--- src/rtl/riscv_pkg.sv ---
// Shared RV32I decode constants for the ALU issue block.
//   - Major opcodes handled by the issue stage.
//   - ALU function codes, packed as {func7, func3}.
//   - Issue FSM state encoding.
package riscv_pkg;

  localparam logic [6:0] OpcodeOp     = 7'b0110011;
  localparam logic [6:0] OpcodeOpImm  = 7'b0010011;
  localparam logic [6:0] OpcodeBranch = 7'b1100011;

  // Arithmetic / logic codes: the ten legal R-type {func7, func3} pairs.
  localparam logic [9:0] AluAdd  = {7'b0000000, 3'b000};
  localparam logic [9:0] AluSub  = {7'b0100000, 3'b000};
  localparam logic [9:0] AluSll  = {7'b0000000, 3'b001};
  localparam logic [9:0] AluSlt  = {7'b0000000, 3'b010};
  localparam logic [9:0] AluSltu = {7'b0000000, 3'b011};
  localparam logic [9:0] AluXor  = {7'b0000000, 3'b100};
  localparam logic [9:0] AluSrl  = {7'b0000000, 3'b101};
  localparam logic [9:0] AluSra  = {7'b0100000, 3'b101};
  localparam logic [9:0] AluOr   = {7'b0000000, 3'b110};
  localparam logic [9:0] AluAnd  = {7'b0000000, 3'b111};

  // Compare codes; the ALU answers these on logic_data.
  localparam logic [9:0] AluCmpEq  = {7'b1000000, 3'b100};
  localparam logic [9:0] AluCmpNe  = {7'b1000000, 3'b110};
  localparam logic [9:0] AluCmpLt  = {7'b1000000, 3'b001};
  localparam logic [9:0] AluCmpGe  = {7'b1100000, 3'b101};
  localparam logic [9:0] AluCmpLtu = {7'b1000000, 3'b111};
  localparam logic [9:0] AluCmpGeu = {7'b1000000, 3'b101};

  typedef enum logic [1:0] {
    StIdle,
    StExec,
    StRetire
  } state_e;

  // True for the R-type {func7, func3} pairs the ALU implements.
  function automatic logic is_alu_code(input logic [9:0] code);
    case (code)
      AluAdd, AluSub, AluSll, AluSlt, AluSltu,
      AluXor, AluSrl, AluSra, AluOr, AluAnd: return 1'b1;
      default:                               return 1'b0;
    endcase
  endfunction

endpackage

--- src/rtl/regfile.sv ---
// 32-entry integer register file.
//   raddr_a_i/rdata_a_o, raddr_b_i/rdata_b_o : combinational operand reads
//   we_i, waddr_i, wdata_i                   : synchronous write port
//   dbg_addr_i/dbg_data_o                    : combinational debug read
// x0 always reads zero and ignores writes. Reset clears every entry.
module regfile #(
  parameter int unsigned DATA_WIDTH = 32
) (
  input  logic                  clk_i,
  input  logic                  rst_ni,
  input  logic [4:0]            raddr_a_i,
  output logic [DATA_WIDTH-1:0] rdata_a_o,
  input  logic [4:0]            raddr_b_i,
  output logic [DATA_WIDTH-1:0] rdata_b_o,
  input  logic                  we_i,
  input  logic [4:0]            waddr_i,
  input  logic [DATA_WIDTH-1:0] wdata_i,
  input  logic [4:0]            dbg_addr_i,
  output logic [DATA_WIDTH-1:0] dbg_data_o
);

  logic [DATA_WIDTH-1:0] mem_q [32];

  always_ff @(posedge clk_i or negedge rst_ni) begin
    if (!rst_ni) begin
      for (int i = 0; i < 32; i++) begin
        mem_q[i] <= '0;
      end
    end else if (we_i && (waddr_i != 5'd0)) begin
      mem_q[waddr_i] <= wdata_i;
    end
  end

  assign rdata_a_o  = (raddr_a_i  == 5'd0) ? '0 : mem_q[raddr_a_i];
  assign rdata_b_o  = (raddr_b_i  == 5'd0) ? '0 : mem_q[raddr_b_i];
  assign dbg_data_o = (dbg_addr_i == 5'd0) ? '0 : mem_q[dbg_addr_i];

endmodule

--- src/rtl/alu_issue.sv ---
// Issue stage in front of an external ALU for RV32I R/I/B instructions.
// One instruction at a time: IDLE (accept) -> EXEC (drive ALU) -> RETIRE (write back).
//   in_valid/in_ready/instr       : instruction handshake, accepted only in IDLE
//   func3/func7/rs1_data/rs2_data : ALU request, non-zero only in EXEC
//   rd_data/logic_data            : ALU response, sampled at the end of EXEC
//   retire_valid, branch_valid,
//   branch_taken, illegal         : one-cycle retire status in RETIRE
//   dbg_addr/dbg_data             : combinational register-file peek
module alu_issue
  import riscv_pkg::*;
#(
  parameter int unsigned DATA_WIDTH = 32
) (
  input  logic                  clk,
  input  logic                  rst_n,
  input  logic                  in_valid,
  output logic                  in_ready,
  input  logic [31:0]           instr,
  output logic [2:0]            func3,
  output logic [6:0]            func7,
  output logic [DATA_WIDTH-1:0] rs1_data,
  output logic [DATA_WIDTH-1:0] rs2_data,
  input  logic [DATA_WIDTH-1:0] rd_data,
  input  logic                  logic_data,
  output logic                  retire_valid,
  output logic                  branch_valid,
  output logic                  branch_taken,
  output logic                  illegal,
  input  logic [4:0]            dbg_addr,
  output logic [DATA_WIDTH-1:0] dbg_data
);

  state_e                state_q;
  logic [9:0]            code_q;
  logic [DATA_WIDTH-1:0] op_a_q, op_b_q, result_q;
  logic [4:0]            rd_q;
  logic                  wr_q, br_q, ill_q;
  logic                  retire_q, branch_valid_q, branch_taken_q, illegal_q;

  logic [DATA_WIDTH-1:0] rs1_rdata, rs2_rdata;
  logic [9:0]            dec_code;
  logic [DATA_WIDTH-1:0] dec_op_a, dec_op_b;
  logic                  dec_wr, dec_br, dec_ill;

  regfile #(
    .DATA_WIDTH(DATA_WIDTH)
  ) u_regfile (
    .clk_i      (clk),
    .rst_ni     (rst_n),
    .raddr_a_i  (instr[19:15]),
    .rdata_a_o  (rs1_rdata),
    .raddr_b_i  (instr[24:20]),
    .rdata_b_o  (rs2_rdata),
    .we_i       ((state_q == StRetire) && wr_q),
    .waddr_i    (rd_q),
    .wdata_i    (result_q),
    .dbg_addr_i (dbg_addr),
    .dbg_data_o (dbg_data)
  );

  // Decode of the incoming word; only consumed on the accepting IDLE cycle.
  always_comb begin
    dec_code = '0;
    dec_op_a = rs1_rdata;
    dec_op_b = rs2_rdata;
    dec_wr   = 1'b0;
    dec_br   = 1'b0;
    dec_ill  = 1'b0;
    case (instr[6:0])
      OpcodeOp: begin
        if (is_alu_code({instr[31:25], instr[14:12]})) begin
          dec_code = {instr[31:25], instr[14:12]};
          dec_wr   = 1'b1;
        end else begin
          dec_ill = 1'b1;
        end
      end
      OpcodeOpImm: begin
        dec_wr   = 1'b1;
        dec_code = {7'b0000000, instr[14:12]};
        if ((instr[14:12] == 3'b101) && instr[30]) begin
          dec_code = AluSra;
        end
        // func3 001/101 are the shifts: operand is the zero-extended shamt.
        if (instr[13:12] == 2'b01) begin
          dec_op_b = DATA_WIDTH'(instr[24:20]);
        end else begin
          dec_op_b = {{(DATA_WIDTH-12){instr[31]}}, instr[31:20]};
        end
      end
      OpcodeBranch: begin
        case (instr[14:12])
          3'b000:  dec_code = AluCmpEq;
          3'b001:  dec_code = AluCmpNe;
          3'b100:  dec_code = AluCmpLt;
          3'b101:  dec_code = AluCmpGe;
          3'b110:  dec_code = AluCmpLtu;
          3'b111:  dec_code = AluCmpGeu;
          default: dec_ill  = 1'b1;
        endcase
        dec_br = !dec_ill;
      end
      default: dec_ill = 1'b1;
    endcase
    // Unsupported instructions present an all-zero request to the ALU.
    if (dec_ill) begin
      dec_op_a = '0;
      dec_op_b = '0;
    end
  end

  // Request registers are loaded on accept and cleared on leaving EXEC, so the
  // ALU outputs are zero everywhere except EXEC.
  always_ff @(posedge clk or negedge rst_n) begin
    if (!rst_n) begin
      state_q        <= StIdle;
      code_q         <= '0;
      op_a_q         <= '0;
      op_b_q         <= '0;
      rd_q           <= '0;
      wr_q           <= 1'b0;
      br_q           <= 1'b0;
      ill_q          <= 1'b0;
      result_q       <= '0;
      retire_q       <= 1'b0;
      branch_valid_q <= 1'b0;
      branch_taken_q <= 1'b0;
      illegal_q      <= 1'b0;
    end else begin
      unique case (state_q)
        StIdle: begin
          if (in_valid) begin
            state_q <= StExec;
            code_q  <= dec_code;
            op_a_q  <= dec_op_a;
            op_b_q  <= dec_op_b;
            rd_q    <= instr[11:7];
            wr_q    <= dec_wr;
            br_q    <= dec_br;
            ill_q   <= dec_ill;
          end
        end
        StExec: begin
          state_q        <= StRetire;
          code_q         <= '0;
          op_a_q         <= '0;
          op_b_q         <= '0;
          result_q       <= rd_data;
          retire_q       <= 1'b1;
          branch_valid_q <= br_q;
          branch_taken_q <= br_q & logic_data;
          illegal_q      <= ill_q;
        end
        StRetire: begin
          state_q        <= StIdle;
          retire_q       <= 1'b0;
          branch_valid_q <= 1'b0;
          branch_taken_q <= 1'b0;
          illegal_q      <= 1'b0;
        end
        default: state_q <= StIdle;
      endcase
    end
  end

  assign in_ready     = (state_q == StIdle);
  assign func3        = code_q[2:0];
  assign func7        = code_q[9:3];
  assign rs1_data     = op_a_q;
  assign rs2_data     = op_b_q;
  assign retire_valid = retire_q;
  assign branch_valid = branch_valid_q;
  assign branch_taken = branch_taken_q;
  assign illegal      = illegal_q;

endmodule

--- config.mk ---
export PLATFORM = ihp-sg13g2
export DESIGN_NAME = alu_issue
export DESIGN_NICKNAME = d
export VERILOG_FILES = /design/src/rtl/riscv_pkg.sv /design/src/rtl/regfile.sv /design/src/rtl/alu_issue.sv
export SDC_FILE = /design/constraint.sdc
export NUM_CORES = 2
export LEC_CHECK = 0
export BUFFER_PORTS_ARGS = -buffer_cell sg13g2_buf_2
export CORE_UTILIZATION = 55
export CTS_BUF_LIST = sg13g2_buf_4 sg13g2_buf_8
export DETAILED_ROUTE_END_ITERATION = 8
export GPL_TIMING_DRIVEN = 1
export PLACE_DENSITY = 0.77
export SETUP_SLACK_MARGIN = 0.4
export SLEW_MARGIN = 10
export SYNTH_ARGS = -nofsm -noshare
export SYNTH_HDL_FRONTEND = slang
export SYNTH_SLANG_ARGS = --single-unit
--- constraint.sdc ---
create_clock -name clk -period 1.4 [get_ports clk]
set_input_delay 0.07 -clock clk [delete_from_list [all_inputs] [get_ports clk]]
set_output_delay 0.07 -clock clk [all_outputs]
set_load 0.03 [all_outputs]
Word-level counts from Yosys, hierarchy flattened
Index checks and enable logic that the tools add are counted.
{"block": "totals", "reg_bits": 1144, "in_bits": 73, "out_inout_bits": 111, "wordCells": 138}
{"block": "classes", "order_cmp": 5, "n_eq_ne": 21, "muxes": 44, "bitwise_logic": 5, "n_reduce_logical": 18}
{"op": "$bwmux 1024", "count": 1}
{"op": "$mux 32", "count": 16}
{"op": "$bmux 32 s5", "count": 3}
{"op": "$demux 32 s5", "count": 1}
{"op": "$pmux 32 s2", "count": 2}
{"op": "$pmux 10 s6", "count": 1}
{"op": "$eq 10x3->1 const B", "count": 4}
{"op": "$pmux 10 s3", "count": 1}
{"op": "$ge 6x6->1 const B", "count": 4}
{"op": "$not 5->6", "count": 4}
{"op": "$eq 10x2->1 const B", "count": 2}
{"op": "$eq 10x9->1 const B", "count": 2}
{"op": "$mux 10", "count": 2}
{"op": "$pmux 10 s2", "count": 1}
{"op": "$logic_not 5->1", "count": 3}
{"op": "$eq 3x3->1 const B", "count": 4}
{"op": "$eq 10x1->1 const B", "count": 1}
{"op": "$logic_not 10->1", "count": 1}
{"op": "$pmux 1 s2", "count": 5}
{"op": "$reduce_or 10->1", "count": 1}
{"op": "$mux 9", "count": 1}
{"op": "$eq 7x5->1 const B", "count": 1}
{"op": "$eq 7x6->1 const B", "count": 1}
{"op": "$eq 7x7->1 const B", "count": 1}
{"op": "other kinds (18)", "count": 30}

Depth between registers and ports, before layout
{"block": "logic_depth", "ltp_word": 9, "depth_mapped": 11, "mapped_depth_nobuf": 6}

By module
A second synthesis with hierarchy kept.
{"block": "hier_totals", "hier_cells": 4802, "area_unflattened_um2": 124618.9}
{"mod": "regfile", "n_inst": 1, "cells_per_inst": 4329, "area_each_um2": 115469.0, "seq_area_each_um2": 48596.9}
{"mod": "alu_issue", "n_inst": 1, "cells_per_inst": 473, "area_each_um2": 9149.9, "seq_area_each_um2": 5633.7}

Worst setup path after synthesis
OpenSTA, ideal clock, no wires.
{"block": "synth_path", "kind": "register -> register", "start": "register state_q[0]", "end": "register op_a_q[10] (netlist: rs1_data[10])", "setup_time_ns": 0.129, "arrival_time_ns": 1.306, "required_ns": 1.271, "setup_slack_ns": -0.035, "stages_incl_launch_ff": 12, "n_path_buf": 5, "period_less_slack_ns": 1.435, "path_cell_list": "dfrbpq_1 > buf_16 > nor2_2 > nand2_2 > buf_4 > or4_1 > o21ai_1 > buf_8 > o21ai_1 > buf_8 > buf_16 > o21ai_1"}
{"block": "synth_between", "elab_chain_cells": 3, "elab_cells_between_ends": 6, "cone_classes": "eq/ne (2); mux (1); reduce/logical (3)"}
{"element": "start: declaration", "line_no": "alu_issue.sv:33", "source": "state_e state_q;"}
{"element": "start signal: assignment", "line_no": "alu_issue.sv:116", "source": "state_q <= StIdle;"}
{"element": "start signal: assignment", "line_no": "alu_issue.sv:133", "source": "state_q <= StExec;"}
{"element": "start signal: assignment", "line_no": "alu_issue.sv:144", "source": "state_q <= StRetire;"}
{"element": "$logic_not 2->1 (*)"}
{"element": "named net in_ready", "line_no": "alu_issue.sv:17", "source": "output logic in_ready,"}
{"element": "$ne 2x2->1 (no line) or $reduce_bool 2->1 (tied branches)"}
{"element": "$reduce_and 2->1 (no line)"}
{"element": "end signal: assignment", "line_no": "alu_issue.sv:135", "source": "op_a_q <= dec_op_a;"}
{"element": "end: declaration", "line_no": "alu_issue.sv:35", "source": "logic [DATA_WIDTH-1:0] op_a_q, op_b_q, result_q;"}
Mark *: on every way through the listed nets, which the timed path passes. The rest lies on a longest branch.
A chain may end at the register's enable or synchronous reset.

Worst setup path after layout
{"block": "layout_path", "start": "register u_regfile.mem_q[47] (netlist bit)", "end": "register op_a_q[15] (netlist: rs1_data[15])"}
{"block": "layout_between", "elab_chain_cells": 7}
{"element": "start: declaration", "line_no": "regfile.sv:22", "source": "logic [DATA_WIDTH-1:0] mem_q [32];"}
{"element": "start signal: indexed assignment", "line_no": "regfile.sv:30", "source": "mem_q[waddr_i] <= wdata_i;"}
{"element": "$bmux 32 s5", "line_no": "regfile.sv:34", "source": "assign rdata_a_o = (raddr_a_i == 5'd0) ? '0 : mem_q[raddr_a_i];"}
{"element": "$mux 32 (implied by the code) (2 in a row)", "line_no": "regfile.sv:34"}
{"element": "$mux 32", "line_no": "regfile.sv:34"}
{"element": "$mux 32", "line_no": "alu_issue.sv:106", "source": "if (dec_ill) begin"}
{"element": "$mux 32", "line_no": "alu_issue.sv:132", "source": "if (in_valid) begin"}
{"element": "$pmux 32 s2", "line_no": "alu_issue.sv:130", "source": "unique case (state_q)"}
Every way passes these cells. The select of a mux whose other input is x is not followed.

==> summary.md <==
| Metric | Value |
|---|---|
| Status | `finished, violations left` |
| Failing checks | `fanout limit, setup timing` |
| First-pass GRT wire length | `around 470000 um` |
| Max-fanout violation count | `1` |
| Post-route DRC | `0` |
| Register area | `between 50000 and 60000 um2` |
| Final hold vios | `0` |
| CTS buffer count | `188` |
| Post-layout minimum cycle time | `~1.7 ns` |
| Drt pass-1 iters | `5` |
| Worst-path maximum fanout | `2` |
| Top-area cell type share of the netlist area | `between 40 and 50%` |
| Leading area contributor after synthesis | `dfrbpq_1` |
| Metal4 wire len | `between 30000 and 40000 um` |
| Synthesized area | `121000 um2` |
| Antenna-violating nets left | `0` |
| Placement Setup Slack | `-0.684 ns` |
| P_sw | `13900 uW` |
| Std-Cell Rows | `about 120` |
| Initial antenna violation count | `0` |
| VDD IR max | `11.1 mV` |
| Max clock buf depth | `4` |
| Mapped Cells | `4731` |
| Critical Path Source Type | `flop` |
| Routed vias/inst | `8.43` |
| Core Region | `217000 um2` |
| Layout cell share with drive strength beyond 1 | `27.6%` |
| Area occupied by multi-input gates | `59400 um2` |
| Antenna cells | `0` |
| Worst Path Arrival | `just over 2 ns` |
| Routed wire length per instance | `54.4 um` |
| H-tree depth | `5` |
| Chip height | `503 um` |
| MaxCap Viol Count | `0` |
| Metal3 WL | `145000 um` |
| Clock latency on the worst-skew pair | `around 0.5 ns` |
| CTS tree | `built` |
| Worst setup EP type | `flop` |
| Power per cell area | `a little under 500 nW/um2` |
| Area Overhead vs Synth | `23.1%` |
| Worst setup skew after layout | `0.0274 ns` |
| Final #Nets | `6305` |
| Clock share of power | `a little over a quarter` |
| Sw Share | `19.3%` |
| Combinational Power Share | `12.4%` |
| Seq/Total Area, Yosys | `45.0%` |
| Final max-slew violation count | `0` |
| IO buf count | `178` |
| Fraction of power consumed by sequential logic | `61.1%` |
| Tapcells | `0` |
| Gr usage total | `16.5%` |
| Post-detail-place hpwl | `248000 um` |
| Max frequency | `between 500 and 600 MHz` |
| CTS root buf | `buf_8` |
| Top cells by area, synth | `dfrbpq_1 45%, mux4_1 22%, mux2_1 19%` |
| Largest net degree at the start of global routing | `17` |
| Max_slew headroom | `67.9%` |
| Grt ovf | `0` |
| Initial DRC count | `5219` |
| Hold-fix buffers at CTS | `55` |
| Gpl congestion | `0.549` |
| Post-synthesis register bit count | `1107` |
| R2R Setup Slk | `-0.27 ns` |
| CP Class | `reg2reg` |
| Vias in the first global route | `51100` |
| CTS Sinks | `1107` |
| Vias | `~53000` |
| Mean post-synth cell area | `25.5 um2` |
| Synth unique cells | `36` |
| Fin cells | `6245` |
| Die area | `253000 um2` |
| Routed length on Metal2 | `160000 um` |
| Initial core utilization | `55.5%` |
| RSZ-0062 raised after global routing | `yes` |
| I/O Pins | `roughly 180` |
| Routed WL | `340000 um` |
| Worst Setup Slack, final | `-0.269 ns` |
| Static Leak | `5.83 uW` |
| Fillers | `about 8400` |
| Power Internal | `slightly below 60000 uW` |
| Period Utilization, post-route | `119%` |
| Tightest Hold Check Type | `in2reg` |
| Die X | `between 500 and 600 um` |
| DP Cell Count | `between 5000 and 6000` |
| Worst-Margin Slew | `0.805 ns` |
| Final setup fails | `between 500 and 600` |
| CP required | `1.77 ns` |
| Warnings, synthesis | `1` |
| Clock-pin transition on the worst setup and hold timing paths | `0.03 ns` |
-- worst paths after layout --
kind	to	start	depth (start not counted)
worst max-delay path	rs1_data[15]$_DFFE_PN0P_	u_regfile.mem_q[47]$_DFFE_PN0P_	5
worst min-delay path	br_q$_DFFE_PN0P_	instr[6]	5
worst max register to register	rs1_data[15]$_DFFE_PN0P_	u_regfile.mem_q[47]$_DFFE_PN0P_	5
worst min register to register	rs1_data[23]$_DFFE_PN0P_	rs1_data[23]$_DFFE_PN0P_	2
max in group asynchronous	u_regfile.mem_q[718]$_DFFE_PN0P_	rst_n	6
min in group asynchronous	u_regfile.mem_q[161]$_DFFE_PN0P_	rst_n	2
-- area by class of cell --
| class | count | share of cell area [%] |
|---|---|---|
| Clock buffer | 199 | 3.16 |
| Clock inverter | 4 | 0.0159 |
| Inverter | 47 | 0.172 |
| Multi-Input combinational cell | 2973 | 40.0 |
| Sequential cell | 1107 | 37.0 |
| Tie cell | 5 | 0.0245 |
| Timing Repair Buffer | 1910 | 19.6 |
-- stage by stage --
step	area [um2]	TNS, ns	util [%]	hold WS, ns	total power, uW
finish	148000	-20.45	68.2	0.0326	72300
CTS	147000	-8.45	67.4	-0.0762	71600
global route	148000	-115.00	68.2	-0.0994	73600
global placement	135000	-15.62	62.3	0.258	52900
detailed placement	135000	-18.80	62.3	0.261	53100
floorplan	123000	-0.114	-	0.167	49600
-- critical path, cell delays in order (launching register included) --
cell      delay, ns
dfrbpq_2       0.19
mux4_1         0.19
mux4_1         0.24
a221oi_1       0.62
buf_4          0.27
o21ai_1        0.06
-- sequential cells by signal (all words and copies together) (netlist names) --
name             cells
rs1_data            32
result_q            32
wr_q                 1
ill_q                1
illegal              1
rd_q                 5
retire_valid         1
branch_taken         1
code_q               5
u_regfile.mem_q    992
state_q              2
branch_valid         1
br_q                 1
rs2_data            32
-- Yosys cell counts --
master       n
or4_1        1
dfrbpq_1  1107
and3_1       4
inv_1       47
nor2b_1     39
a221oi_1    56
a22oi_1    114
nor4_1       6
nor2_1      62
nand2_1    207
nor2_2       4
buf_4      147
and4_1       1
a21o_1       6
nand2b_1    85
a21oi_1    115
mux2_1    1257
nor2b_2      1
mux4_1     705
o21ai_1    158
or3_1        5
nor3_1      33
buf_8       64
nand2_2      5
nor4_2       2
nand4_1     40
nand3b_1     2
buf_16       5
buf_1      225
and2_1      14
buf_2      162
nand3_1     45
nand2b_2     1
or2_1        4
xor2_1       1
tielo        1
-- per-layer routing --
metal | part of all wire [%] | global-route usage (%) | vias to the layer above
Metal1 | - | - | 22900
Metal2 | 47 | 39.2 | 26200
Metal3 | 43 | 25.7 | 3457
Metal4 | 10 | 2.51 | 75
Metal5 | 0.17 | 0.0175 | -
-- layout by cell type (no fill, tap or decap), types with 4 or more instances in the layout --
cell,n
a21o_1,6
a21oi_1,104
a21oi_2,11
a221oi_1,56
a22oi_1,114
and2_1,12
buf_1,779
buf_16,189
buf_2,410
buf_4,111
buf_8,565
dfrbpq_1,757
dfrbpq_2,350
dlygate4sd3_1,55
inv_1,50
mux2_1,1234
mux2_2,23
mux4_1,705
nand2_1,207
nand2_2,5
nand2b_1,82
nand2b_2,4
nand3_1,45
nand4_1,40
nor2_1,41
nor2_2,25
nor2b_1,26
nor2b_2,14
nor3_1,25
nor3_2,8
nor4_1,6
o21ai_1,158
or2_1,4
or3_1,5
tielo,5
-- cells by family after synthesis --
group | share of synthesized area [%]
AOI/OAI and AO/OA | 3.82
xor gates and xnor gates | 0.0120
buffers and inverters | 6.00
DFF | 45.0
muxes | 41.2
other | 0.00602
and+or+nand+nor | 3.97
-- power groups by stage --
stage | clock network (uW) | logic [uW] | registers (uW)
global placement | 0 | 8360 | 44500
finish | 19100 | 9000 | 44200
global route | 20000 | 9360 | 44200
floorplan | 0 | 5610 | 44000
detailed placement | 0 | 8530 | 44600
CTS | 18700 | 8710 | 44200
-- what timing repair did --
item                       in CTS  in global routing
resized for setup             593                141
setup endpoints to repair    1136               1187
pin swaps                      60                 44
cloned                          0                  0
hold endpoints to repair       62                  3
setup buffers                 224                 82
Power figures use the tool's default switching activity.
